$ cat config.mk
export PLATFORM = ihp-sg13g2
export DESIGN_NAME = esn_sample_framer
export DESIGN_NICKNAME = d
export VERILOG_FILES = /design/src/rtl/esn_sample_framer.sv
export SDC_FILE = /design/constraint.sdc
export NUM_CORES = 1
export LEC_CHECK = 0
export ABC_AREA = 1
export BUFFER_PORTS_ARGS = -buffer_cell sg13g2_buf_2
export CORE_MARGIN = 22
export CORE_UTILIZATION = 50
export DETAILED_ROUTE_END_ITERATION = 7
export GPL_TIMING_DRIVEN = 1
export PLACE_DENSITY = 0.7
export RECOVER_POWER = 100
export SETUP_SLACK_MARGIN = 0.1
export SLEW_MARGIN = 20
export SYNTH_ARGS = -nofsm -noshare
export SYNTH_HDL_FRONTEND = slang
export SYNTH_SLANG_ARGS = --single-unit
$ cat constraint.sdc
create_clock -name clk -period 3.1 [get_ports clk]
set_clock_uncertainty 0.05 [all_clocks]
set_input_delay 0.31 -clock clk [delete_from_list [all_inputs] [get_ports clk]]
set_output_delay 0.31 -clock clk [all_outputs]
set_load 0.005 [all_outputs]
$ cat src/rtl/esn_sample_framer.sv
// Sample framer: buffers ROM read data in a show-ahead FIFO, presents it on a
// valid/ready interface, tags the last sample of each frame and throttles the
// upstream read counter through a conservative stall.
module esn_sample_framer #(
  parameter int unsigned WIDTH     = 16,
  parameter int unsigned DEPTH     = 8,
  parameter int unsigned RD_LAT    = 1,
  parameter int unsigned FRAME_LEN = 64
) (
  input  logic             clk,
  input  logic             sclr,
  input  logic             ce,
  input  logic [WIDTH-1:0] din,
  input  logic             flush,
  output logic             stall,
  output logic             out_valid,
  input  logic             out_ready,
  output logic [WIDTH-1:0] out_data,
  output logic             out_last,
  output logic             overflow,
  output logic [15:0]      frame_cnt
);

  localparam int unsigned PtrW = $clog2(DEPTH);
  localparam int unsigned CntW = PtrW + 1;
  localparam int unsigned IdxW = (FRAME_LEN > 1) ? $clog2(FRAME_LEN) : 1;
  // Wide enough for DEPTH plus up to four in-flight reads.
  localparam int unsigned SumW = CntW + 3;

  localparam logic [IdxW-1:0] LastIdx  = IdxW'(FRAME_LEN - 1);
  localparam logic [CntW-1:0] DepthCnt = CntW'(DEPTH);

  logic [RD_LAT-1:0] ce_pipe_q, ce_pipe_d;
  logic [PtrW-1:0]   wr_ptr_q, wr_ptr_d;
  logic [PtrW-1:0]   rd_ptr_q, rd_ptr_d;
  logic [CntW-1:0]   count_q, count_d;
  logic [IdxW-1:0]   idx_q, idx_d;
  logic [15:0]       frame_cnt_q, frame_cnt_d;
  logic              overflow_q, overflow_d;
  logic [WIDTH-1:0]  mem_q [DEPTH];

  logic              in_valid;
  logic              full;
  logic              pop;
  logic              push_ok;
  logic              mem_we;
  logic [SumW-1:0]   inflight_cnt;

  assign in_valid = ce_pipe_q[RD_LAT-1];
  assign full     = (count_q == DepthCnt);
  assign pop      = out_valid && out_ready;
  // A pop frees the head slot on the same edge, so a full FIFO can still accept.
  assign push_ok  = in_valid && (!full || pop);
  assign mem_we   = push_ok && !flush;

  // Output view of the FIFO head and frame position.
  always_comb begin
    out_valid = (count_q != '0);
    out_data  = out_valid ? mem_q[rd_ptr_q] : '0;
    out_last  = out_valid && (idx_q == LastIdx);
    overflow  = overflow_q;
    frame_cnt = frame_cnt_q;
  end

  // Stall ignores a pop in the current cycle; reads already issued must still fit.
  always_comb begin
    inflight_cnt = '0;
    for (int i = 0; i < RD_LAT; i++) begin
      inflight_cnt = inflight_cnt + SumW'(ce_pipe_q[i]);
    end
    stall = (SumW'(count_q) + inflight_cnt) >= SumW'(DEPTH);
  end

  // Read-latency delay line of ce; flush drops every pending read including this one.
  always_comb begin
    ce_pipe_d = '0;
    if (!flush) begin
      ce_pipe_d[0] = ce;
      for (int i = 1; i < RD_LAT; i++) begin
        ce_pipe_d[i] = ce_pipe_q[i-1];
      end
    end
  end

  // FIFO pointers, occupancy, frame index and sticky status next state.
  always_comb begin
    wr_ptr_d    = wr_ptr_q;
    rd_ptr_d    = rd_ptr_q;
    count_d     = count_q;
    idx_d       = idx_q;
    frame_cnt_d = frame_cnt_q;
    overflow_d  = overflow_q;
    if (flush) begin
      wr_ptr_d = '0;
      rd_ptr_d = '0;
      count_d  = '0;
      idx_d    = '0;
    end else begin
      if (push_ok) begin
        wr_ptr_d = wr_ptr_q + PtrW'(1);
      end
      if (in_valid && full && !pop) begin
        overflow_d = 1'b1;
      end
      if (pop) begin
        rd_ptr_d = rd_ptr_q + PtrW'(1);
        idx_d    = (idx_q == LastIdx) ? '0 : idx_q + IdxW'(1);
        if (out_last) begin
          frame_cnt_d = frame_cnt_q + 16'd1;
        end
      end
      if (push_ok && !pop) begin
        count_d = count_q + CntW'(1);
      end else if (pop && !push_ok) begin
        count_d = count_q - CntW'(1);
      end
    end
  end

  // Control state register.
  always_ff @(posedge clk or negedge sclr) begin
    if (!sclr) begin
      ce_pipe_q   <= '0;
      wr_ptr_q    <= '0;
      rd_ptr_q    <= '0;
      count_q     <= '0;
      idx_q       <= '0;
      frame_cnt_q <= '0;
      overflow_q  <= 1'b0;
    end else begin
      ce_pipe_q   <= ce_pipe_d;
      wr_ptr_q    <= wr_ptr_d;
      rd_ptr_q    <= rd_ptr_d;
      count_q     <= count_d;
      idx_q       <= idx_d;
      frame_cnt_q <= frame_cnt_d;
      overflow_q  <= overflow_d;
    end
  end

  // Sample storage; contents are masked by out_valid so no reset is needed.
  always_ff @(posedge clk) begin
    if (mem_we) begin
      mem_q[wr_ptr_q] <= din;
    end
  end

endmodule
## Yosys cells after proc, flatten, opt, wreduce, memory -nomap -nowiden

Memories as Yosys holds them, arrays and structs flattened.
Cells that the tools add are included.

| storage, ports and cells | value |
|---|---|
| output and inout bits | 36 |
| memories kept | 1 |
| memory bits (writable) | 128 |
| register bits after elaboration | 34 |

Memories:

| name | depth | bits a word | read ports | clocked after Yosys merged registers in | wr ports | line | RTL |
|---|---|---|---|---|---|---|---|
| mem_q | 8 | 16 | 1 | 0 | 1 | 40 | `logic [WIDTH-1:0] mem_q [DEPTH];` |

| operators by class | value |
|---|---|
| reductions and logical operators | 19 |
| multiplexer cells | 14 |
| order comparisons | 1 |
| bitwise logic cells | 1 |
| eq/ne operators | 2 |
| add/sub/neg operators | 7 |

Operators by type and width:

| cell | count |
|---|---|
| $mux W6 | 3 |
| $add A16 B1 Y16 const B | 1 |
| $mux W16 | 1 |
| $mux W3 | 4 |
| $mux W4 | 3 |
| $logic_and A1 B1 Y1 | 8 |
| $add A3 B1 Y3 const B | 2 |
| $add A6 B1 Y6 const B | 1 |
| $eq A6 B6 Y1 const B | 1 |
| $add A4 B1 Y5 | 1 |
| $ge A5 B4 Y1 const B | 1 |
| $add A4 B1 Y4 const B | 1 |
| $eq A4 B4 Y1 const B | 1 |
| $logic_not A1 Y1 | 4 |
| $reduce_bool A2 Y1 | 2 |
| $reduce_bool A4 Y1 | 1 |
| $sub A4 B1 Y4 const B | 1 |
| $mux W1 | 3 |
| $reduce_and A3 Y1 | 1 |
| $reduce_bool A3 Y1 | 1 |
| $reduce_and A2 Y1 | 1 |
| $logic_or A1 B1 Y1 | 1 |
| $not A1 Y1 | 1 |

## Logic depth before layout (Yosys ltp)

Gate-level depths: netlist (run 1).

| depth | value |
|---|---|
| word-level depth | 9 |
| depth in mapped cells | 13 |
| gate-level depth less buffers | 12 |

## Worst setup path before layout (run 1)

OpenSTA, ideal clock, no wires.

| timing | value |
|---|---|
| kind | input to register |
| start | input port out_ready |
| end | memory mem_q[3][14] |
| arrival | 1131 ps |
| path slack | 1794 ps |
| stages on the path | 13 |
| data required time | 2925 ps |
| setup time | 125 ps |
| path through | inv_1 -> nand2_1 -> nor2_2 -> nor2_2 -> inv_1 -> nor2_2 -> inv_1 -> nor2_2 -> nand3_1 -> buf_4 -> buf_4 -> nand2_1 -> o21ai_1 |

| between the ends | value |
|---|---|
| longest elaborated chain between the ends | 6 |

RTL lines:

| what | line | RTL |
|---|---|---|
| start, declared | 17 | `input logic out_ready,` |
| $logic_and A1 B1 Y1 | 51 | `assign pop = out_valid && out_ready;` |
| $logic_or A1 B1 Y1 | 53 | `assign push_ok = in_valid && (!full \|\| pop);` |
| $logic_and A1 B1 Y1 | 53 |  |
| $logic_and A1 B1 Y1 | 54 | `assign mem_we = push_ok && !flush;` |
| $mux W1 | 143 | `if (mem_we) begin` |
| $mux W1 (not written as such) | 144 | `mem_q[wr_ptr_q] <= din;` |
| end, declared | 40 |  |

No other way between the ends.

## Worst setup path in the final report (run 1)

| timing | value |
|---|---|
| start | register rd_ptr_q[2] |
| end | output port out_data[5] |

| between the ends | value |
|---|---|
| longest elaborated chain between the ends | 2 |

RTL lines:

| what | line | RTL |
|---|---|---|
| start, declared | 35 | `logic [PtrW-1:0] rd_ptr_q, rd_ptr_d;` |
| start signal, assigned | 133 | `rd_ptr_q <= rd_ptr_d;` |
| $mem_v2 Z8 W16 | -- |  |
| $mux W16 | 59 | `out_data = out_valid ? mem_q[rd_ptr_q] : '0;` |
| end, declared | 18 | `output logic [WIDTH-1:0] out_data,` |

No other way between the ends.

==> results.txt, run 1 <==
critical-path maximum fanout - 8
R2R Setup Slk - 1.01 ns
Iteration-0 DRC Markers - 258
GP Congestion - 0.496
Final Max Tran Viols - 0
Total Wirelength - 25.6 mm
Avg WL per Cell - 22.6 µm
vias in the first global route - 6,378
Yosys warning count - 1
max-cap viol count - 0
vias per cell - 5.56
I/O pin cnt - 57
max_slew headroom - 86.5%
most frequent cells in the layout - 176 x o21ai_1, 163 x nand2_1, 162 x dfrbpq_1
CTS H-tree depth - 5
Max stage delay on crit path - 0.24 ns
RSZ-0062 raised after global routing - false
postcts setup bufs - 0
first-pass GRT wire length - 40.5 mm
CP startpoint - rd_ptr_q[2]
crit path to - out_data[5]
Setup TNS Final - 0 ns
slowest cell on the critical path - dfrbpq_1
flops & latches, synth - 162
post-cts sizing count - 0
critical path's top delay family - buffers and inverters
DP HPWL - 19.1 mm
Max VDD drop - 10,200 µV
clock buffer depth - 3
worst skew pair latency - 0.37 ns
R2R cell count - 13
Syn-to-layout area delta - 19.5%
Mean Syn Cell Area - 16.1 µm²
cts bufs inserted - 49
nets - 1,156
Crit path depth - 9
failing checks - max-fanout violations
vias - 6,309
layout cell share with drive strength beyond 1 - 6.61%
Hold Fails Final Rpt - 0
crit-path cells - inv_1 > buf_1 > buf_1 > buf_1 > a21oi_1 > o21ai_1 > a21o_1 > a21oi_1 > buf_1
number of max-fanout violations in the final report - 1
commonest non-fill, non-tap cell in the layout - o21ai_1
ys flop type - dfrbpq_1
Inserted Diodes - 0
Core Rows - 44
Pleak - 767 nW
# hold bufs at CTS - 0
Tcrit/Tclk final - 72.0%
outcome - finished, violations left
Tap Cells - 0
gate count of the mapped netlist - 882
Antenna Violating Nets Remaining - 0
reg-to-reg endpoint - mem_q[1][5]
Initial Util - 50.8%
Die W - 213 µm
Final Core Density - 60.7%
clk root buf - buf_8
Critical Path RT - 2.74 ns
Setup crit end kind - output pin
Crit Path Class - flip-flop to output pin
CTS tree - done
crit path time final - 2.23 ns
worst slew pin tran - 0.339 ns
worst r2r src - count_q[0]
final setup fails - 0
IO Port Bufs - 56
CP bufs+invs - 5
Die Y - 213 µm
All-Layer GR Usage - 7.75%
CP Launch Type - flip-flop
First-pass DRT Iterations - 5
hold path depth - 2
critical path arrival - 1.87 ns
Post-Syn Area - 0.0142 mm²
Seq/Total Area, Yosys - 55.9%
grt total ovfl - 0
DIE AREA - 0.0452 mm²
Yosys cell types - 30
worst hold path type - input port to flip-flop
largest net degree at the start of global routing - 17
highest clock rate - 448 MHz
Core ar. - 0.0279 mm²
CTS Sinks - 162
Post-route DRC - 0
Pwr per Cell Area - 370 mW/mm²
Clock transition at path regs - 0.03 ns
Worst path most repeated cell - buf_1
initial antenna violation count - 0
## registers in the layout (all words and copies together) (netlist names)
name,cells
ce_pipe_q,1
mem_q,128
wr_ptr_q,3
overflow,1
idx_q,6
frame_cnt,16
rd_ptr_q,3
count_q,4
## through the flow
| stage | instance area (µm²) | power [mW] | hold WS [ns] | std cells | setup slack [ns] |
|---|---|---|---|---|---|
| floorplan | 15100 | 3.78 | 0.215 | 1009 | 1.79 |
| global placement | 15600 | 4.11 | 0.220 | 1084 | 1.14 |
| detailed placement | 15600 | 4.12 | 0.222 | 1084 | 1.08 |
| CTS | 17100 | 6.34 | 0.0249 | 1135 | 0.852 |
| global route | 17000 | 6.54 | 0.0161 | 1135 | 0.702 |
| finish | 17000 | 6.27 | 0.0447 | 1135 | 0.867 |
## final cells by class
type	instances	area, µm²
Clock buffer	49	1500
Clock inverter	2	10.9
Fill cell	1516	11000
Inverter	91	499
Multi-Input combinational cell	576	5130
Sequential cell	162	7940
Tie cell	128	929
Timing Repair Buffer	127	960
## routing by layer
metal   part of all wire, %  global-route usage [%]  vias to the layer above  wire (µm)
Metal2                   53                    19.7                     2793      13600
Metal3                   44                    12.1                      117      11200
Metal4                  2.8                  0.0890                        0        728
Metal1                    -                       -                     3399          -
Metal5                    0                       0                        -          0
## logic make-up (layout without fill, tap and decap cells)
logic type | count (synthesis) | count (layout) | synth area share [%]
and+or+nand+nor | 293 | 293 | 16.8
xor gates and xnor gates | 15 | 15 | 1.53
other | 1 | 128 | 0.0511
DFF | 162 | 162 | 55.9
buffers and inverters | 143 | 269 | 7.45
AOI/OAI and AO/OA | 258 | 258 | 17.1
muxes | 10 | 10 | 1.28
## synthesized netlist by cell type, types with 2 or more instances
library cell | n | area [µm²]
nor2_2 | 11 | 120
dfrbpq_1 | 162 | 7940
inv_1 | 87 | 474
inv_2 | 3 | 21.8
nand2_2 | 10 | 109
nor2b_1 | 2 | 18.1
buf_1 | 30 | 218
xnor2_1 | 12 | 174
a21o_1 | 16 | 203
nand4_1 | 4 | 43.5
nand3_1 | 34 | 308
buf_4 | 14 | 203
a22oi_1 | 7 | 75.9
nor3_1 | 9 | 81.6
xor2_1 | 3 | 43.5
nand2b_1 | 35 | 318
a221oi_1 | 2 | 29.0
a21oi_1 | 57 | 517
nand2_1 | 154 | 1120
buf_8 | 4 | 94.3
buf_2 | 4 | 36.3
mux2_1 | 10 | 181
nor2_1 | 30 | 218
o21ai_1 | 176 | 1600
## where the power goes
part | internal [mW] | switching (mW)
registers | 3.14 | 0.0931
logic | 0.297 | 0.527
clock network | 1.53 | 0.682
## worst min path at each step
stage,slack [ns],endpoint,startpoint
6_report,0.04,ce_pipe_q,ce
3_5_place_dp,0.22,frame_cnt[15],frame_cnt[15]
3_3_place_gp,0.22,frame_cnt[15],frame_cnt[15]
2_1_floorplan,0.22,mem_q[3][13],mem_q[3][13]
5_1_grt,0.02,ce_pipe_q,ce
4_1_cts,0.02,ce_pipe_q,ce
## worst register-to-register path: stages, from the launching register on
cell and delay [ns]:
dfrbpq_1 0.20, inv_1 0.09, nand3_1 0.05, nor2_1 0.05
nor2_1 0.18, inv_1 0.08, nor2_1 0.11, inv_1 0.07
nor2_1 0.15, nand3_1 0.30, buf_1 0.19, buf_1 0.15
buf_1 0.16, o21ai_1 0.11
Power figures use the tool's default switching activity.
==> run 2: changes to the inputs <==
--- a/config.mk
+++ b/config.mk
@@ -11,7 +11,7 @@
 export CORE_UTILIZATION = 50
 export DETAILED_ROUTE_END_ITERATION = 7
 export GPL_TIMING_DRIVEN = 1
-export PLACE_DENSITY = 0.7
+export PLACE_DENSITY = 0.73
 export RECOVER_POWER = 100
 export SETUP_SLACK_MARGIN = 0.1
 export SLEW_MARGIN = 20
==> constraint.sdc (replaced) <==
create_clock -name clk -period 1.9 [get_ports clk]
set_clock_uncertainty 0.05 [all_clocks]
set_input_delay 0.19 -clock clk [delete_from_list [all_inputs] [get_ports clk]]
set_output_delay 0.19 -clock clk [all_outputs]
set_load 0.005 [all_outputs]
==> run 2 against run 1 <==
The flow still finishes with violations (max-fanout violations). Clock-buffer cell count stayed put. Routed wire length is 4.6% higher. Sequential cell count stayed put. Power is 66% higher. First-iteration DRC count is 47% higher. Register-to-register slack worse by 0.79 ns. Non-clock buffer count is 17 higher. Largest power group unchanged. Highest routed layer is now Metal5.
==> results.txt, run 2 (synthesis results as in run 1) <==
number of max-fanout violations in the final report - 1 (unchanged)
failing checks - max-fanout violations
Total Wirelength - 26.8 mm (+4.6%)
total power - 10.4 mW (+66%)
clock buffer depth - 3 (unchanged)
worst hold path type - input port to flip-flop
Hold Fails Final Rpt - 0 (unchanged)
Core ar. - 0.0279 mm² (unchanged)
Crit Path Class - flip-flop to output pin
hold path depth - 3 (+1)
crit path time final - 1.73 ns
RSZ-0062 raised after global routing - true
Syn-to-layout area delta - 21.7%
Antenna Violating Nets Remaining - 0 (unchanged)
reg-to-reg endpoint - mem_q[2][2]
initial antenna violation count - 0 (unchanged)
Inst Count DP - 1,095 (+1.0%)
crit-path cells - inv_2 > nor2_1 > buf_4 > o21ai_1 > a21oi_1 > nor2_1 > a21oi_1 > buf_1
CTS tree - done
worst slew pin tran - 0.320 ns (-0.0195 ns)
layout cell share with drive strength beyond 1 - 9.90% (+3.3 points)
Setup crit end kind - output pin
vias - 6,455 (+2.3%)
max FFs per register - 128 (unchanged)
worst skew pair latency - 0.37 ns (about the same)
Tcrit/Tclk final - 91.3%
largest net degree at the start of global routing - 17 (unchanged)
Tap Cells - 0 (unchanged)
hold endpoint - mem_q[0][11]
critical path's top delay family - buffers and inverters
clk root buf - buf_8
Setup TNS Final - 0 ns (unchanged)
CP bufs+invs - 3 (-2)
R2R Setup Slk - 0.22 ns (-0.79 ns)
All-Layer GR Usage - 8.09% (+0.34 points)
hold_ws - 0.0967 ns (+0.0520 ns)
IO Port Bufs - 56 (unchanged)
First-pass DRT Iterations - 5 (unchanged)
Final Core Density - 61.9% (+1.1 points)
max_slew headroom - 87.3% (+0.78 points)
R2R cell count - 10 (-3)
DIE AREA - 0.0452 mm² (unchanged)
CTS H-tree depth - 5 (unchanged)
Critical Path RT - 1.66 ns (-1.08 ns)
worst r2r src - count_q[2]
critical-path maximum fanout - 7 (-1)
grt total ovfl - 0 (unchanged)
vias per cell - 5.60 (+0.80%)
hold path startpoint - din[11]
GP Congestion - 0.486 (-2.1%)
Post-route DRC - 0 (unchanged)
Avg WL per Cell - 23.3 µm (+3.1%)
Clock transition at path regs - 0.03 ns (about the same)
I/O pin cnt - 57 (unchanged)
Pleak - 760 nW (-0.90%)
cts bufs inserted - 49 (unchanged)
Top reg by flops - mem_q
slowest cell on the critical path - dfrbpq_2
nets - 1,173 (+1.5%)
outcome - finished, violations left
max-cap viol count - 0 (unchanged)
Inserted Diodes - 0 (unchanged)
Max VDD drop - 16,400 µV (+62%)
Pwr per Cell Area - 601 mW/mm² (+63%)
Final Max Tran Viols - 0 (unchanged)
vias in the first global route - 6,457 (+1.2%)
fin cells - 1,152 (+1.5%)
first-pass GRT wire length - 42.0 mm (+3.7%)
DP HPWL - 19.8 mm (+4.2%)
Initial Util - 50.8% (unchanged)
highest clock rate - 577 MHz
Die W - 213 µm (unchanged)
CP Launch Type - flip-flop
CTS Sinks - 162 (unchanged)
Core Rows - 44 (unchanged)
most frequent cells in the layout - 176 x o21ai_1, 161 x nand2_1, 160 x dfrbpq_1
Iteration-0 DRC Markers - 378 (+47%)
Die Y - 213 µm (unchanged)
final setup fails - 0 (unchanged)
critical path arrival - 1.49 ns (-0.38 ns)
Max stage delay on crit path - 0.23 ns (about the same)
commonest non-fill, non-tap cell in the layout - o21ai_1
## run 2: changes by cell type in the layout (fill, tap and decap cells not counted), sizes merged
| cell | delta |
|---|---|
| buf | +14 |
| dlygate4sd3 | +3 |
## run 2: routing by layer
layer	GRT usage, %	vias up	wire length (µm)
Metal5	0	-	15
Metal4	0.0890	2	799
Metal3	12.8	143	11700
Metal2	20.4	2870	14300
Metal1	-	3440	-
## run 2: worst max-delay path by stage
stage	start	to	slack [ns]	cells past startpoint
floorplan	frame_cnt[0]	frame_cnt[15]	0.66	8
global placement	out_ready	mem_q[1][11]	0.29	12
detailed placement	out_ready	mem_q[1][9]	0.25	12
CTS	rd_ptr_q[2]	out_data[12]	0.1	8
global route	count_q[2]	mem_q[2][10]	0.05	10
finish	rd_ptr_q[0]	out_data[5]	0.17	8
## run 2: timing repair
item                       CTS  global route
resized for setup           11            10
hold endpoints to repair     4             0
setup buffers                0             3
pin swaps                    0             2
setup endpoints to repair   14            18
hold buffers                 3             0
## run 2: tightest hold or removal path: stages
cell and delay, ns:
buf_2 0.06, inv_1 0.14, o21ai_1 0.10
## run 2: power breakdown
part	internal [mW]	switching, mW
clock network	2.50	1.14
registers	5.13	0.161
logic	0.552	0.914
## run 2: area by class of cell
class | instances | area (µm²)
Timing Repair Buffer | 144 | 1230
Multi-Input combinational cell | 576 | 5160
Clock inverter | 2 | 10.9
Clock buffer | 49 | 1500
Inverter | 91 | 513
Fill cell | 1481 | 10700
Sequential cell | 162 | 7940
Tie cell | 128 | 929
## run 2: per-stage QoR
| step | cell area, µm² | setup slack [ns] |
|---|---|---|
| final | 17300 | 0.166 |
| after global routing | 17300 | 0.0487 |
| after CTS | 17400 | 0.0975 |
| after detailed placement | 15800 | 0.250 |
| after global placement | 15800 | 0.290 |
| after floorplan | 15100 | 0.661 |
==> run 3: changes to the inputs <==
--- a/config.mk
+++ b/config.mk
@@ -7,11 +7,11 @@
 export LEC_CHECK = 0
 export ABC_AREA = 1
 export BUFFER_PORTS_ARGS = -buffer_cell sg13g2_buf_2
-export CORE_MARGIN = 22
-export CORE_UTILIZATION = 50
+export CAP_MARGIN = 15
+export CORE_MARGIN = 24
+export CORE_UTILIZATION = 40
 export DETAILED_ROUTE_END_ITERATION = 7
 export GPL_TIMING_DRIVEN = 1
-export PLACE_DENSITY = 0.73
 export RECOVER_POWER = 100
 export SETUP_SLACK_MARGIN = 0.1
 export SLEW_MARGIN = 20
==> run 3 against run 2 <==
The flow still finishes with violations (max-fanout violations). Sequential cell count did not move. Via count decreased by 1.1%. Worst setup slack barely moved. Maximum frequency hardly changed. Sequential power hardly changed.
==> results.txt, run 3 (synthesis results as in run 1) <==
Initial Util - 40.7% (-10 points)
Pwr per Cell Area - 601 mW/mm² (about the same)
Total Wirelength - 27.0 mm (+0.71%)
highest clock rate - 577 MHz (about the same)
IO Port Bufs - 56 (unchanged)
Inst Count DP - 1,099 (+0.37%)
Setup TNS Final - 0 ns (unchanged)
Antenna Violating Nets Remaining - 0 (unchanged)
critical-path maximum fanout - 8 (+1)
max FFs per register - 128 (unchanged)
First-pass DRT Iterations - 4 (-1)
clk root buf - buf_8
clock buffer depth - 3 (unchanged)
Iteration-0 DRC Markers - 342 (-9.5%)
vias in the first global route - 6,483 (+0.40%)
Avg WL per Cell - 23.3 µm (about the same)
hold path depth - 5 (+2)
cts bufs inserted - 49 (unchanged)
failing checks - max-fanout violations
layout cell share with drive strength beyond 1 - 9.66% (-0.24 points)
largest net degree at the start of global routing - 17 (unchanged)
All-Layer GR Usage - 6.49% (-1.6 points)
Hold Fails Final Rpt - 0 (unchanged)
Tap Cells - 0 (unchanged)
RSZ-0062 raised after global routing - true
slowest cell on the critical path - buf_4
Critical Path RT - 1.66 ns (about the same)
WL Metal3 - 12.0 mm (+2.6%)
R2R Setup Slk - 0.23 ns (about the same)
DP HPWL - 19.8 mm (-0.16%)
most frequent cells in the layout - 176 x o21ai_1, 161 x nand2_1, 161 x dfrbpq_1
CP Launch Type - flip-flop
worst hold path type - input port to flip-flop
critical path arrival - 1.49 ns (about the same)
Die Y - 236 µm (+11%)
crit path time final - 1.73 ns (-0.000129 ns)
Tcrit/Tclk final - 91.2% (about the same)
Syn-to-layout area delta - 21.9%
nets - 1,181 (+0.68%)
max_slew headroom - 89.1% (+1.9 points)
DIE AREA - 0.0559 mm² (+24%)
number of max-fanout violations in the final report - 1 (unchanged)
CTS tree - done
Pleak - 1180 nW (+55%)
commonest non-fill, non-tap cell in the layout - o21ai_1
R2R cell count - 13 (+3)
Core ar. - 0.0349 mm² (+25%)
Max stage delay on crit path - 0.18 ns (-0.05 ns)
Inserted Diodes - 0 (unchanged)
Die W - 236 µm (+11%)
Setup crit end kind - output pin
crit-path cells - buf_1 > nor2_1 > buf_4 > o21ai_1 > a21oi_1 > nor2_1 > a21oi_1 > buf_2
CTS H-tree depth - 5 (unchanged)
vias per cell - 5.50 (-1.8%)
grt total ovfl - 0 (unchanged)
fin cells - 1,160 (+0.69%)
Metal4 routed WL - 469 µm (-41%)
max-cap viol count - 0 (unchanged)
wire length on Metal2 - 14.5 mm (+1.6%)
first-pass GRT wire length - 42.1 mm (+0.45%)
vias - 6,385 (-1.1%)
Fillers - 2,047 (+38%)
Crit Path Class - flip-flop to output pin
Final Max Tran Viols - 0 (unchanged)
Post-route DRC - 0 (unchanged)
outcome - finished, violations left
CTS Sinks - 162 (unchanged)
worst skew pair latency - 0.37 ns (about the same)
I/O pin cnt - 57 (unchanged)
Core Rows - 49 (+11%)
Max VDD drop - 10,000 µV (-39%)
worst slew pin tran - 0.273 ns (-0.0469 ns)
initial antenna violation count - 0 (unchanged)
Top reg by flops - mem_q
Clock transition at path regs - 0.03 ns (about the same)
GP Congestion - 0.452 (-7.0%)
final setup fails - 0 (unchanged)
run 3: what timing repair did:
action | CTS | global route
gates resized for setup | 7 | 16
hold buffers | 4 | 0
hold endpoints to repair | 9 | 0
setup buffers | 0 | 6
pin swaps | 0 | 2
endpoints found under the setup margin | 10 | 22
run 3: metrics by stage:
stage	total power [mW]	instance area (µm²)	setup slack [ns]	hold slack, ns	util, %
2_1_floorplan	6.17	15100	0.661	0.215	-
3_3_place_gp	6.77	15700	0.281	0.221	45.2
3_5_place_dp	6.79	15700	0.277	0.225	45.2
4_1_cts	10.4	17300	0.103	0.0727	49.8
5_1_grt	10.8	17300	0.0496	0.0844	49.7
6_report	10.4	17300	0.166	0.0935	49.7
run 3: critical path, delay by kind of cell, from the launching register on:
| kind | cells | cell delay, ns |
|---|---|---|
| simple gates | 2 | 0.21 |
| buf+inv | 3 | 0.42 |
| flops | 1 | 0.17 |
| compound gates | 3 | 0.32 |
run 3: area by class of cell:
cell class              instances  area (µm²)  share of cell area [%]
tie cells                     128         929                    5.37
clock inverters                 2        10.9                  0.0629
repair buffers                152        1260                    7.30
multi-input cells             576        5160                    29.8
flip-flops and latches        162        7940                    45.8
inverters                      91         508                    2.93
clock buffers                  49        1500                    8.69
run 3: report_power, final:
group / switching [mW] / total [mW] / internal, mW
combinational: 0.926 / 1.50 / 0.569
sequential: 0.149 / 5.28 / 5.13
clock: 1.13 / 3.63 / 2.50
run 3: worst paths after layout:
check | end | startpoint
min reg2reg | frame_cnt[15] | frame_cnt[15]
min in group asynchronous | frame_cnt[15] | sclr
max in group asynchronous | rd_ptr_q[2] | sclr
max reg2reg | mem_q[4][1] | count_q[2]
max | out_data[13] | rd_ptr_q[0]
min | overflow | out_ready
run 3: metal layers:
layer | share of wire [%] | global-route usage, % | up-vias
Metal1 | - | - | 3460
Metal2 | 54 | 15.7 | 2840
Metal3 | 45 | 10.8 | 85
Metal4 | 1.7 | 0 | 0
Metal5 | 0 | 0 | -
